--- config.mk ---
export PLATFORM = ihp-sg13g2
export DESIGN_NAME = time_entry
export DESIGN_NICKNAME = d
export VERILOG_FILES = /design/src/rtl/time_entry.sv
export SDC_FILE = /design/constraint.sdc
export NUM_CORES = 1
export LEC_CHECK = 0
export ABC_AREA = 1
export BUFFER_PORTS_ARGS = -buffer_cell sg13g2_buf_2
export CAP_MARGIN = 20
export CORE_MARGIN = 30
export CORE_UTILIZATION = 55
export CTS_CLUSTER_DIAMETER = 80
export DETAILED_ROUTE_END_ITERATION = 12
export PLACE_DENSITY_LB_ADDON = 0.12
export SLEW_MARGIN = 20
export SYNTH_ARGS = -nofsm -noshare
export SYNTH_HDL_FRONTEND = slang
export SYNTH_SLANG_ARGS = --single-unit
--- constraint.sdc ---
create_clock -name clock -period 1.77 [get_ports clock]
set_input_delay 0 -clock clock [delete_from_list [all_inputs] [get_ports clock]]
set_output_delay 0 -clock clock [all_outputs]
set_load 0.005 [all_outputs]
--- src/rtl/time_entry.sv ---
// time_entry: front-panel min/sec preset editor feeding the countdown timer.
// Define TIME_ENTRY_AUTOREPEAT_EN to enable hold-to-repeat on up/down.
module time_entry #(
  parameter int REPEAT_DELAY  = 50_000_000,
  parameter int REPEAT_PERIOD = 10_000_000,
  parameter int QUICK_ADD_SEC = 30
) (
  input  logic       clock,
  input  logic       reset,
  input  logic       btn_up,
  input  logic       btn_down,
  input  logic       btn_sel,
  input  logic       btn_quick,
  input  logic       btn_clear,
  input  logic       busy,
  input  logic       done,
  output logic [6:0] min,
  output logic [6:0] sec,
  output logic       field,
  output logic       start_req,
  output logic       locked
);
  typedef enum logic {EDIT, LOCKED} state_t;
  state_t state;
  logic [4:0] btns, s, h, ev;
  logic rep_up, rep_dn, step_up, step_dn;
  logic [6:0] q_sum, q_min, q_min_f, q_sec_f, nmin, nsec;
  logic q_carry, q_sat, nfield, nstart;
  assign btns = {btn_clear, btn_quick, btn_sel, btn_down, btn_up};
  assign ev = (state == EDIT) ? (s & ~h) : '0;
  // simultaneous up and down (press or repeat) cancel each other
  assign step_up = (ev[0] | rep_up) & ~(ev[1] | rep_dn);
  assign step_dn = (ev[1] | rep_dn) & ~(ev[0] | rep_up);
  // quick add is below one minute, so at most one carry into minutes
  assign q_sum   = sec + 7'(QUICK_ADD_SEC);
  assign q_carry = q_sum >= 7'd60;
  assign q_min   = min + {6'd0, q_carry};
  assign q_sat   = q_min > 7'd99;
  assign q_min_f = q_sat ? 7'd99 : q_min;
  assign q_sec_f = q_sat ? 7'd59 : (q_carry ? q_sum - 7'd60 : q_sum);
`ifdef TIME_ENTRY_AUTOREPEAT_EN
  logic [31:0] cnt_up, cnt_dn;
  logic held_up, held_dn;
  function automatic logic fire(input logic [31:0] c);
    return (c + 32'd1 == 32'(REPEAT_DELAY)) || (c + 32'd1 == 32'(REPEAT_DELAY + REPEAT_PERIOD));
  endfunction
  function automatic logic [31:0] advance(input logic held, input logic [31:0] c);
    return !held ? 32'd0 : (c + 32'd1 == 32'(REPEAT_DELAY + REPEAT_PERIOD)) ? 32'(REPEAT_DELAY) : c + 32'd1;
  endfunction
  assign held_up = (state == EDIT) & s[0] & ~s[1];
  assign held_dn = (state == EDIT) & s[1] & ~s[0];
  assign rep_up  = held_up & fire(cnt_up);
  assign rep_dn  = held_dn & fire(cnt_dn);
  always_ff @(posedge clock or posedge reset) begin
    if (reset) begin
      cnt_up <= '0;
      cnt_dn <= '0;
    end else begin
      cnt_up <= advance(held_up, cnt_up);
      cnt_dn <= advance(held_dn, cnt_dn);
    end
  end
`else
  logic unused_repeat_cfg;
  assign unused_repeat_cfg = (REPEAT_DELAY == REPEAT_PERIOD);
  assign rep_up = 1'b0;
  assign rep_dn = 1'b0;
`endif
  always_comb begin
    nmin   = min;
    nsec   = sec;
    nfield = field;
    nstart = 1'b0;
    if (done || ev[4]) begin
      nmin   = '0;
      nsec   = '0;
      nfield = 1'b0;
    end else if (ev[3]) begin
      nmin   = q_min_f;
      nsec   = q_sec_f;
      nstart = (q_min_f != 7'd0) || (q_sec_f != 7'd0);
    end else if (step_up && field) begin
      nmin = (min < 7'd99) ? min + 7'd1 : min;
    end else if (step_up) begin
      nsec = (sec < 7'd59) ? sec + 7'd1 : (min < 7'd99) ? 7'd0 : sec;
      nmin = (sec == 7'd59 && min < 7'd99) ? min + 7'd1 : min;
    end else if (step_dn && field) begin
      nmin = (min > 7'd0) ? min - 7'd1 : min;
    end else if (step_dn) begin
      nsec = (sec > 7'd0) ? sec - 7'd1 : (min > 7'd0) ? 7'd59 : sec;
      nmin = (sec == 7'd0 && min > 7'd0) ? min - 7'd1 : min;
    end else if (ev[2]) begin
      nfield = ~field;
    end
  end
  always_ff @(posedge clock or posedge reset) begin
    if (reset) begin
      state     <= EDIT;
      s         <= '0;
      h         <= '0;
      min       <= '0;
      sec       <= '0;
      field     <= 1'b0;
      start_req <= 1'b0;
      locked    <= 1'b0;
    end else begin
      state     <= busy ? LOCKED : EDIT;
      locked    <= busy;
      s         <= btns;
      h         <= s;
      min       <= nmin;
      sec       <= nsec;
      field     <= nfield;
      start_req <= nstart;
    end
  end
endmodule

# Yosys cells after proc, flatten, opt, wreduce, memory -nomap -nowiden
# Cells that the tools add are included.
word_totals:
  romBits: 0
  output_inout_bits: 17
  mem_bits_rw: 0
  register_bits: 28
  n_memories: 0
  word_cells: 91
  latch_bits: 0
classes:
  eq_ne: 12
  shift: 0
  n_addsub: 7
  reduce_logical: 17
  multipliers: 0
  order_cmp: 6
  div_mod_pow: 0
  n_bitwise: 7
  n_mux: 34
op_table:
  columns: ["cell", "count"]
  rows:
  - ["two-way mux 7 bit", 23]
  - ["adder 7 x 1 -> 7 bit (second input constant)", 2]
  - ["greater-than comparator 7 x 1 -> 1 bit (second input constant)", 2]
  - ["nonzero test 7 bit", 2]
  - ["subtractor 7 x 1 -> 7 bit (second input constant)", 2]
  - ["nonzero test 6 bit", 2]
  - ["two-way mux 1 bit", 10]
  - ["!= test 5 x 2 -> 1 bit (second input constant)", 2]
  - ["AND reduction 5 bit", 2]
  - ["adder 7 x 1 -> 7 bit", 1]
  - ["adder 7 x 5 -> 7 bit (second input constant)", 1]
  - ["== test 7 x 6 -> 1 bit (second input constant)", 1]
  - [">= comparator 7 x 6 -> 1 bit (second input constant)", 1]
  - ["greater-than comparator 7 bit (second input constant)", 1]
  - ["logical NOT 7 bit", 1]
  - ["< comparator 7 x 6 -> 1 bit (second input constant)", 1]
  - ["< comparator 7 bit (second input constant)", 1]
  - ["subtractor 7 x 6 -> 7 bit (second input constant)", 1]
  - ["!= test 2 x 1 -> 1 bit (second input constant)", 3]
  - ["!= test 6 x 5 -> 1 bit (second input constant)", 1]
  - ["AND reduction 6 bit", 1]
  - ["AND 5 bit", 1]
  - ["two-way mux 5 bit", 1]
  - ["NOT 5 bit", 1]
  - ["other kinds (11)", 19]

# Longest topological paths before layout
# Gate-level depths: netlist of the first run.
logic_depth:
  depth_word: 11
  ltp_mapped: 17
  depth_no_buf: 15

# Least setup slack after synthesis of the first run
# OpenSTA, ideal clock, no wires.
synth_path:
  path_kind: "register to register"
  start: "reg sec[2]"
  end: "reg sec[0]"
  path_stages_with_launch: 17
  path_slack_ns: 0.346
  required_time_ns: 1.651
  arrival_ns: 1.305
  path_buffers: 2
  cell_sequence: "dfrbpq_1 buf_16 nor3_2 nand2_2 nand2_1 nand2_2 nand2_2 nand2_2 nand2_2 nand2_2 nand2_1 nand3_1 nand2_2 buf_8 nand3_1 nand2_1 nand2_1"
synth_between:
  elab_chain_len: 8
  elab_cells_between_ends: 19
  classes_between: "2 x add/sub; 4 x order compare; 1 x eq/ne; 10 x mux; 2 x reduce/logical"
synth_rtl:
  columns: ["element", "line", "text"]
  rows:
  - ["from (decl)", "18", "output logic [6:0] sec,"]
  - ["from (signal assigned)", "112", "sec <= nsec;"]
  - ["branches (longest 8 deep; another with adder 7 x 5 -> 7 bit)", null, null]
# Several ways; the timed one is not identified. The select of a mux whose other input is x is not followed.
# A chain may end at the register's enable or synchronous reset.

# Worst setup path in the final report of the first run
layout_path:
  start: "reg min[0]"
  end: "reg sec[1]"
layout_between:
  elab_chain_len: 5
  elab_cells_between_ends: 10
  classes_between: "1 x add/sub; 3 x order compare; 1 x eq/ne; 3 x mux; 2 x reduce/logical"
layout_rtl:
  columns: ["element", "line", "text"]
  rows:
  - ["from (decl)", "17", "output logic [6:0] min,"]
  - ["from (signal assigned)", "111", "min <= nmin;"]
  - ["adder 7 x 1 -> 7 bit", "37", "assign q_min = min + {6'd0, q_carry};"]
  - ["greater-than comparator 7 bit", "38", "assign q_sat = q_min > 7'd99;"]
  - ["two-way mux 7 bit", "40", "assign q_sec_f = q_sat ? 7'd59 : (q_carry ? q_sum - 7'd60 : q_sum);"]
  - ["two-way mux 7 bit", "78", "end else if (ev[3]) begin"]
  - ["two-way mux 7 bit", "74", "if (done || ev[4]) begin"]
# Parallel ways exist; a longest one is shown, timed or not.

==> impl_metrics.tcl, run 1 <==
set metrics [dict create \
    antennaDiodeCount 0 \
    clock_skew_ns 0.0122 \
    setup_viol 0 \
    critPathLaunchType "register" \
    maxCapViolations 0 \
    path_delay_family "simple AND/OR/NAND/NOR gates" \
    die_height_um 142 \
    synth_nets 306 \
    post-route-period-util_pct 93.1 \
    syn-mean-instance-area_um2 12.6 \
    syn_area_um2 3730 \
    nets 356 \
    antenna_found_initial 0 \
    p_per_area_nw_per_um2 516 \
    leakage_nw 163 \
    seq_area_frac_synth_pct 35.4 \
    fanout_violations 0 \
    worstHoldPathType "in -> async" \
    cts-buffers-inserted 5 \
    dp_hpwl_um 6230 \
    clock_sink_count 27 \
    maxSlewHeadroom_pct 89.3 \
    portBuffers 25 \
    grt_pass1_vias 1918 \
    slowest_delay_ns 0.25 \
    top_layer_used "Metal5" \
    overflow 0 \
    reg2reg_from "min[0]" \
    vdd_ir_drop_max_mv 9.09 \
    placementRows 21 \
    clock_path_buffers 2 \
    ff2ff_setup_slack_ns 0.12 \
    dr.pass1.iters 4 \
    end_kind "register" \
    n_tap_cell 0 \
    core_um2 6520 \
    path_cells "nor2_1, inv_1, nor2_1, nand3_1, nor2_1, nand2_1, nand2_1, nand3_1, nand2_1, nand2_1, nand2_2, buf_2, inv_1, nor2_1, a21oi_2" \
    clk_latency_ns 0.21 \
    syn_to_final_growth_pct 11.9 \
    crit_slowest_cell "dfrbpq_1" \
    metal3_length_um 3300 \
    cp-startpoint "min[0]" \
    tightest_slew_ns 0.269 \
    die_w_um 142 \
    worstSetupPathDepth 15 \
    via_count 2029 \
    cts_tree "done" \
    post-route-drc-count 0 \
    rr_worst_depth 15 \
    status "finished, final reports clean" \
    hold_slack_ns 0.132 \
    crit_arrival_ns 1.73 \
    pre_cts_ws_ns 0.0208 \
    grt_use_total_pct 5.23 \
    cts.htree.levels 2 \
    fin_util_pct 64.1 \
    metal4_length_um 321 \
    endpoint "sec[1]" \
    timing.rr.end "sec[1]" \
    grt_first_pass_wirelength_um 12000 \
    drt_wl_total_um 7780 \
    cp_data_required_time_ns 1.85 \
    post-route-min-period_ns 1.65 \
    die_area_um2 20300 \
    start_util_pct 57.3 \
    clkTransAtPathRegs_ns 0.06 \
    ys_seq_elements 27 \
    ys_types 29 \
    grt_start_max_net_pins 9 \
    cp_max_fo 6 \
    gp_congestion 0.496 \
    drt-metal2-wl_um 4150 \
    num_io_pins 26 \
    max_freq_ghz 0.607 \
    cp_num_buf_inv 3 \
    criticalPathCategory "reg -> reg" \
    setup_ws_ns 0.122 \
    hold_viol 0 \
    drive_gt1_share_pct 21.4 \
    wl_per_cell_um 22.5 \
    slew_violations 0 \
    final_cell_mix "inv_1, nand2_1, nor2_1" \
    yosys_warnings 1 \
    root_buffer "buf_4" \
    vias_per_cell 5.86 \
    drtIter0Drc 113 \
    syn_inst 297 \
    ant_nets 0 \
]
-- cells in the mapped netlist (all sizes together) --
cell | count | area [um^2]
nand2 | 65 | 548
inv | 45 | 249
nor2 | 44 | 334
a21oi | 30 | 299
dfrbpq | 27 | 1320
nand3 | 18 | 163
nor3 | 15 | 143
xnor2 | 13 | 189
a22oi | 9 | 97.6
nand2b | 7 | 74.4
buf | 6 | 118
nor2b | 4 | 36.3
o21ai | 4 | 36.3
nand3b | 2 | 25.4
nor4 | 2 | 21.8
xor2 | 2 | 29.0
a21o | 1 | 12.7
and3 | 1 | 12.7
nand4 | 1 | 10.9
or2 | 1 | 9.07
-- kinds of logic (layout without fill, tap and decap cells) --
logic type | Yosys count | count (layout) | share of synthesized area [%]
AOI/OAI and AO/OA | 44 | 44 | 12.0
xor gates and xnor gates | 15 | 15 | 5.83
buffers and inverters | 51 | 100 | 9.82
DFF | 27 | 27 | 35.4
and+or+nand+nor | 160 | 160 | 37.0
-- routing by layer --
metal / GRT usage [%] / up-vias
Metal1: - / 1067
Metal2: 13.4 / 894
Metal3: 8.04 / 66
Metal4: 0.136 / 2
Metal5: 0 / -
-- sequential cells by signal (all words and copies together), names as in the netlist --
signal and count:
min 7, sec 7, h 5, s 5
field 1, locked 1, start_req 1
-- worst reg2reg max path, stage by stage (launching register included) --
cell and delay [ns]:
dfrbpq_1 0.25, nor2_1 0.11, inv_1 0.06, nor2_1 0.13, nand3_1 0.14, nor2_1 0.10
nand2_1 0.11, nand2_1 0.05, nand3_1 0.07, nand2_1 0.05, nand2_1 0.06, nand2_2 0.07
buf_2 0.11, inv_1 0.08, nor2_1 0.10, a21oi_2 0.04
-- worst min path at each step --
stage,startpoint,to
after floorplan,busy,locked
after global placement,btn_sel,s[2]
after detailed placement,btn_quick,s[3]
after CTS,reset,h[3]
after global routing,reset,h[3]
final,reset,h[3]
-- power breakdown --
part           internal (W)  switching (W)
registers          0.000945      0.0000722
logic              0.000353       0.000538
clock network      0.000107       0.000138
total               0.00140       0.000748
-- per-stage QoR --
stage / power, W / area (um^2) / std cells / TNS (ns)
after floorplan: 0.00169 / 3730 / 297 / 0
after global routing: 0.00229 / 4170 / 346 / -0.00964
after detailed placement: 0.00190 / 3970 / 333 / 0
after global placement: 0.00188 / 3970 / 333 / 0
final: 0.00215 / 4170 / 346 / 0
after CTS: 0.00215 / 4150 / 345 / 0
-- cell type report --
type / count / area, um^2
Fill cell: 374 / 2340
Multi-Input combinational cell: 219 / 2060
Sequential cell: 27 / 1320
Timing Repair Buffer: 49 / 466
Inverter: 45 / 250
Clock buffer: 5 / 72.6
Clock inverter: 1 / 5.44
-- repair_timing --
item                                    4_1_cts  5_1_grt
endpoints found under the setup margin        0       14
setup buffers                                 0        1
endpoints found under the hold margin         6        0
hold buffers                                  6        0
resized for setup                             0        7
No activity file was read; power rests on OpenSTA's default activity.
==> run 2, diff against run 1 <==
--- a/config.mk
+++ b/config.mk
@@ -12,8 +12,9 @@
 export CORE_UTILIZATION = 55
 export CTS_CLUSTER_DIAMETER = 80
 export DETAILED_ROUTE_END_ITERATION = 12
-export PLACE_DENSITY_LB_ADDON = 0.12
+export PLACE_DENSITY_LB_ADDON = 0.25
 export SLEW_MARGIN = 20
 export SYNTH_ARGS = -nofsm -noshare
 export SYNTH_HDL_FRONTEND = slang
 export SYNTH_SLANG_ARGS = --single-unit
+export TNS_END_PERCENT = 5
==> impl_metrics.tcl, run 2 (same netlist as run 1, synthesis figures left out) <==
set metrics [dict create \
    cts-buffers-inserted 5 \
    n_tap_cell 0 \
    holdPathEnd "field" \
    gp_congestion 0.491 \
    clock_sink_count 27 \
    cts.htree.levels 2 \
    status "finished, final reports clean" \
    final_cell_mix "inv_1, nand2_1, nor2_1" \
    dr.pass1.iters 4 \
    timing.rr.end "min[2]" \
    rsz0062_at_grt "no" \
    leakage_nw 161 \
    vias_per_cell 5.88 \
    clock_skew_ns 0.00544 \
    grt_first_pass_wirelength_um 11600 \
    maxSlewHeadroom_pct 91.1 \
    criticalPathCategory "reg -> reg" \
    rr_worst_depth 13 \
    cp_data_required_time_ns 1.85 \
    post-route-drc-count 0 \
    max_freq_ghz 0.623 \
    ff2ff_setup_slack_ns 0.16 \
    post-route-period-util_pct 90.7 \
    drtIter0Drc 77 \
    clkTransAtPathRegs_ns 0.05 \
    nets 359 \
    grt_pass1_vias 1999 \
    grt_use_total_pct 5.00 \
    worstHoldPathType "in -> reg" \
    maxCapViolations 0 \
    setup_ws_ns 0.164 \
    portBuffers 25 \
    placementRows 21 \
    fanout_violations 0 \
    dp_hpwl_um 5910 \
    fin_util_pct 64.2 \
    multi_input_area_um2 2050 \
    reg2reg_from "locked" \
    p_sw_share_pct 34.0 \
    p_per_area_nw_per_um2 508 \
    top_regs "min (7), sec (7)" \
    pwr-share-comb_pct 41.3 \
    crit_arrival_ns 1.68 \
    end_kind "register" \
    power_switching_w 0.000722 \
    fill_cells 376 \
    seqPwrFrac_pct 47.4 \
    pre_cts_ws_ns 0.00261 \
    num_io_pins 26 \
    setup_viol 0 \
    vdd_ir_drop_max_mv 4.94 \
    ant_nets 0 \
    drive_gt1_share_pct 20.1 \
    seq_area_um2 1320 \
    overflow 0 \
    slew_violations 0 \
    via_count 2052 \
    grt_start_max_net_pins 9 \
    clk_latency_ns 0.20 \
    whs_path_depth 3 \
    die_w_um 142 \
    p_clk_share_pct 11.3 \
    syn_to_final_growth_pct 12.0 \
    antennaDiodeCount 0 \
    cts_tree "done" \
    core_um2 6520 \
    critPathLaunchType "register" \
    antenna_found_initial 0 \
    root_buffer "buf_4" \
    die_height_um 142 \
    wl_per_cell_um 20.8 \
    cp_max_fo 8 \
    tightest_slew_ns 0.224 \
    clock_path_buffers 2 \
    p_int_w 0.00140 \
    post-route-min-period_ns 1.61 \
    hold_path_startpoint "done" \
    start_util_pct 57.3 \
    hold_viol 0 \
    hold_slack_ns 0.0837 \
    drt_wl_total_um 7270 \
    die_area_um2 20300 \
    fin_setup_tns_ns 0 \
    cp-startpoint "locked" \
]
==> run 2: worst max-delay path, cell delays in order, from the launching register on <==
cell      delay [ns]
dfrbpq_1        0.21
inv_2           0.07
nand3b_1        0.06
nand2b_2        0.14
nor2_2          0.15
inv_1           0.13
nor2_2          0.12
inv_1           0.07
a21oi_1         0.10
a21o_1          0.09
or2_2           0.13
buf_1           0.10
nor2_1          0.04
a22oi_1         0.07
==> run 2: repair_timing <==
item	4_1_cts	5_1_grt
setup endpoints to repair	1	4
pin swaps	1	1
setup buffers	0	3
hold endpoints to repair	6	0
hold buffers	6	0
gates resized for setup	1	1
==> run 2: metrics by stage <==
step | power, W | instances | area [um^2]
final | 0.00212 | 349 | 4180
after global routing | 0.00227 | 349 | 4180
after CTS | 0.00214 | 346 | 4160
after detailed placement | 0.00189 | 334 | 3980
after global placement | 0.00187 | 334 | 3980
after floorplan | 0.00169 | 297 | 3730
==> run 2: layout make-up <==
| class | count | area share (%) |
|---|---|---|
| Clock inverter | 1 | 0.130 |
| Sequential cell | 27 | 31.6 |
| Clock buffer | 5 | 1.74 |
| Inverter | 45 | 5.95 |
| Timing Repair Buffer | 52 | 11.5 |
| Multi-Input combinational cell | 219 | 49.0 |
==> run 2: power by group through the flow <==
stage / Combinational, W / Clock [W] / Sequential (W)
6_report: 0.000877 / 0.000240 / 0.00101
5_1_grt: 0.000979 / 0.000267 / 0.00102
4_1_cts: 0.000881 / 0.000246 / 0.00101
3_5_place_dp: 0.000866 / 0 / 0.00102
3_3_place_gp: 0.000854 / 0 / 0.00102
2_1_floorplan: 0.000678 / 0 / 0.00101
==> run 2: worst max path at each step <==
stage / endpoint / slack [ns] / depth (start not counted)
6_report: min[2] / 0.16 / 13
5_1_grt: sec[6] / 0.03 / 14
4_1_cts: min[2] / 0.05 / 13
3_5_place_dp: min[2] / 0.003 / 13
3_3_place_gp: min[2] / 0.01 / 13
2_1_floorplan: sec[0] / 0.35 / 16
==> run 2: metal layers <==
| layer | share of wire [%] | wire length [um] | global-route usage (%) | up-vias |
|---|---|---|---|---|
| Metal1 | - | - | - | 1077 |
| Metal2 | 50 | 3670 | 12.3 | 912 |
| Metal3 | 45 | 3240 | 8.18 | 63 |
| Metal4 | 4.9 | 354 | 0 | 0 |
| Metal5 | 0 | 0 | 0 | - |
==> run 3, diff against run 2 <==
--- a/config.mk
+++ b/config.mk
@@ -8,9 +8,9 @@
 export ABC_AREA = 1
 export BUFFER_PORTS_ARGS = -buffer_cell sg13g2_buf_2
 export CAP_MARGIN = 20
-export CORE_MARGIN = 30
 export CORE_UTILIZATION = 55
 export CTS_CLUSTER_DIAMETER = 80
+export CTS_CLUSTER_SIZE = 5
 export DETAILED_ROUTE_END_ITERATION = 12
 export PLACE_DENSITY_LB_ADDON = 0.25
 export SLEW_MARGIN = 20
==> impl_metrics.tcl, run 3 (same netlist as run 1, synthesis figures left out) <==
set metrics [dict create \
    status "finished, final reports clean" \
    end_kind "register" \
    grt_pass1_vias 2047 \
    p_per_area_nw_per_um2 515 \
    die_height_um 117 \
    stdcell_count 348 \
    multi_input_area_um2 2050 \
    vias_per_cell 5.85 \
    dr.pass1.iters 4 \
    timing.rr.end "start_req" \
    dp.cells 333 \
    critPathLaunchType "register" \
    placed_cell_area_um2 3970 \
    placementRows 21 \
    portBuffers 25 \
    reg2reg_from "sec[3]" \
    fill_cells 372 \
    setup_viol 0 \
    cp-startpoint "sec[3]" \
    criticalPathCategory "reg -> reg" \
    tightest_slew_ns 0.233 \
    start_util_pct 57.3 \
    crit_arrival_ns 1.74 \
    antennaDiodeCount 0 \
    worstHoldPathType "in -> reg" \
    final_cell_mix "nand2_1, inv_1, nor2_1" \
    fanout_violations 0 \
    crit_slowest_cell "dfrbpq_1" \
    drt_wl_total_um 7070 \
    cts-buffers-inserted 5 \
    grt_start_max_net_pins 9 \
    die_w_um 117 \
    wl_per_cell_um 20.3 \
    die_area_um2 13800 \
    clock_sink_count 27 \
    ff2ff_setup_slack_ns 0.12 \
    slowest_delay_ns 0.21 \
    maxCapViolations 0 \
    cts.htree.levels 2 \
    post-route-min-period_ns 1.65 \
    post-route-period-util_pct 93.0 \
    finalInstanceArea_um2 4170 \
    clock_path_buffers 2 \
    path_cells "inv_1, xnor2_1, nand2_2, nor2_2, nand2_2, nand2_2, buf_1, nand2b_1, xnor2_1, nor2_1, nand3_1, nand2_1, nand2_1" \
    top_regs "min (7), sec (7)" \
    max_freq_ghz 0.608 \
    grt_first_pass_wirelength_um 11800 \
    grt_use_total_pct 7.46 \
    mostFrequentLayoutCell "nand2_1" \
    hold_path_startpoint "done" \
    drt-metal2-wl_um 3680 \
    cts_tree "done" \
    slew_violations 0 \
    drtIter0Drc 142 \
    gp_congestion 0.470 \
    clk_latency_ns 0.20 \
    cp_max_fo 8 \
    leakage_nw 163 \
    hold_slack_ns 0.0747 \
    metal4_length_um 299 \
    drive_gt1_share_pct 20.1 \
    core_um2 6520 \
    rr_worst_depth 13 \
    post-route-drc-count 0 \
    hold_viol 0 \
    dp_hpwl_um 5720 \
    num_io_pins 26 \
    nets 358 \
    clkTransAtPathRegs_ns 0.06 \
    seq_area_um2 1320 \
    endpoint "start_req" \
    n_tap_cell 0 \
    ant_nets 0 \
    path_common_cell "nand2_2" \
    root_buffer "buf_4" \
    overflow 0 \
    antenna_found_initial 0 \
    syn_to_final_growth_pct 11.8 \
    fin_setup_tns_ns 0 \
    metal3_length_um 3090 \
    via_count 2037 \
    fin_util_pct 64.0 \
    clock_skew_ns 0.0105 \
    vdd_ir_drop_max_mv 7.19 \
    maxSlewHeadroom_pct 90.7 \
    cp_data_required_time_ns 1.86 \
]
==> run 3: changes by cell type in the layout (fill, tap and decap cells not counted), sizes merged <==
cell and delta:
buf -1
==> run 3: worst max-delay path: cells and delay by family, from the launching register on <==
family / cells / cell delay, ns
DFF: 1 / 0.21
buffers and inverters: 2 / 0.28
xor gates and xnor gates: 2 / 0.32
and+or+nand+nor: 9 / 0.75
==> run 3: area by class of cell <==
class                   count  share of cell area, %
clock buffers               5                   1.74
clock inverters             1                  0.130
flip-flops and latches     27                   31.7
inverters                  45                   6.00
repair buffers             51                   11.3
multi-input cells         219                   49.1
==> run 3: how the worst min path moves through the flow <==
stage | slack, ns | cells past startpoint | endpoint
finish | 0.07 | 3 | field
global route | 0.07 | 3 | field
CTS | 0.07 | 3 | field
detailed placement | 0.09 | 1 | locked
global placement | 0.09 | 1 | s[1]
floorplan | 0.03 | 0 | locked
==> run 3: timing repair <==
item / CTS / global route
gates resized for setup: 0 / 4
endpoints found under the hold margin: 6 / 0
pin swaps: 1 / 2
setup buffers: 1 / 2
setup endpoints to repair: 1 / 13
hold buffers: 6 / 0
==> run 3: stage by stage <==
stage,power [W],setup WS [ns]
CTS,0.00214,0.124
finish,0.00215,0.124
detailed placement,0.00189,0.0105
global placement,0.00187,0.0413
floorplan,0.00169,0.346
global route,0.00230,-0.0153
==> run 3: metal layers <==
metal / vias to the layer above / track usage [%] / part of all wire (%)
Metal1: 1074 / - / -
Metal2: 911 / 19.2 / 52
Metal3: 52 / 11.4 / 44
Metal4: 0 / 0.379 / 4.2
Metal5: - / 0 / 0
==> run 3: report_power, final <==
group	internal (W)	switching, W
logic	0.000356	0.000540
registers	0.000945	0.0000682
clock network	0.000106	0.000132
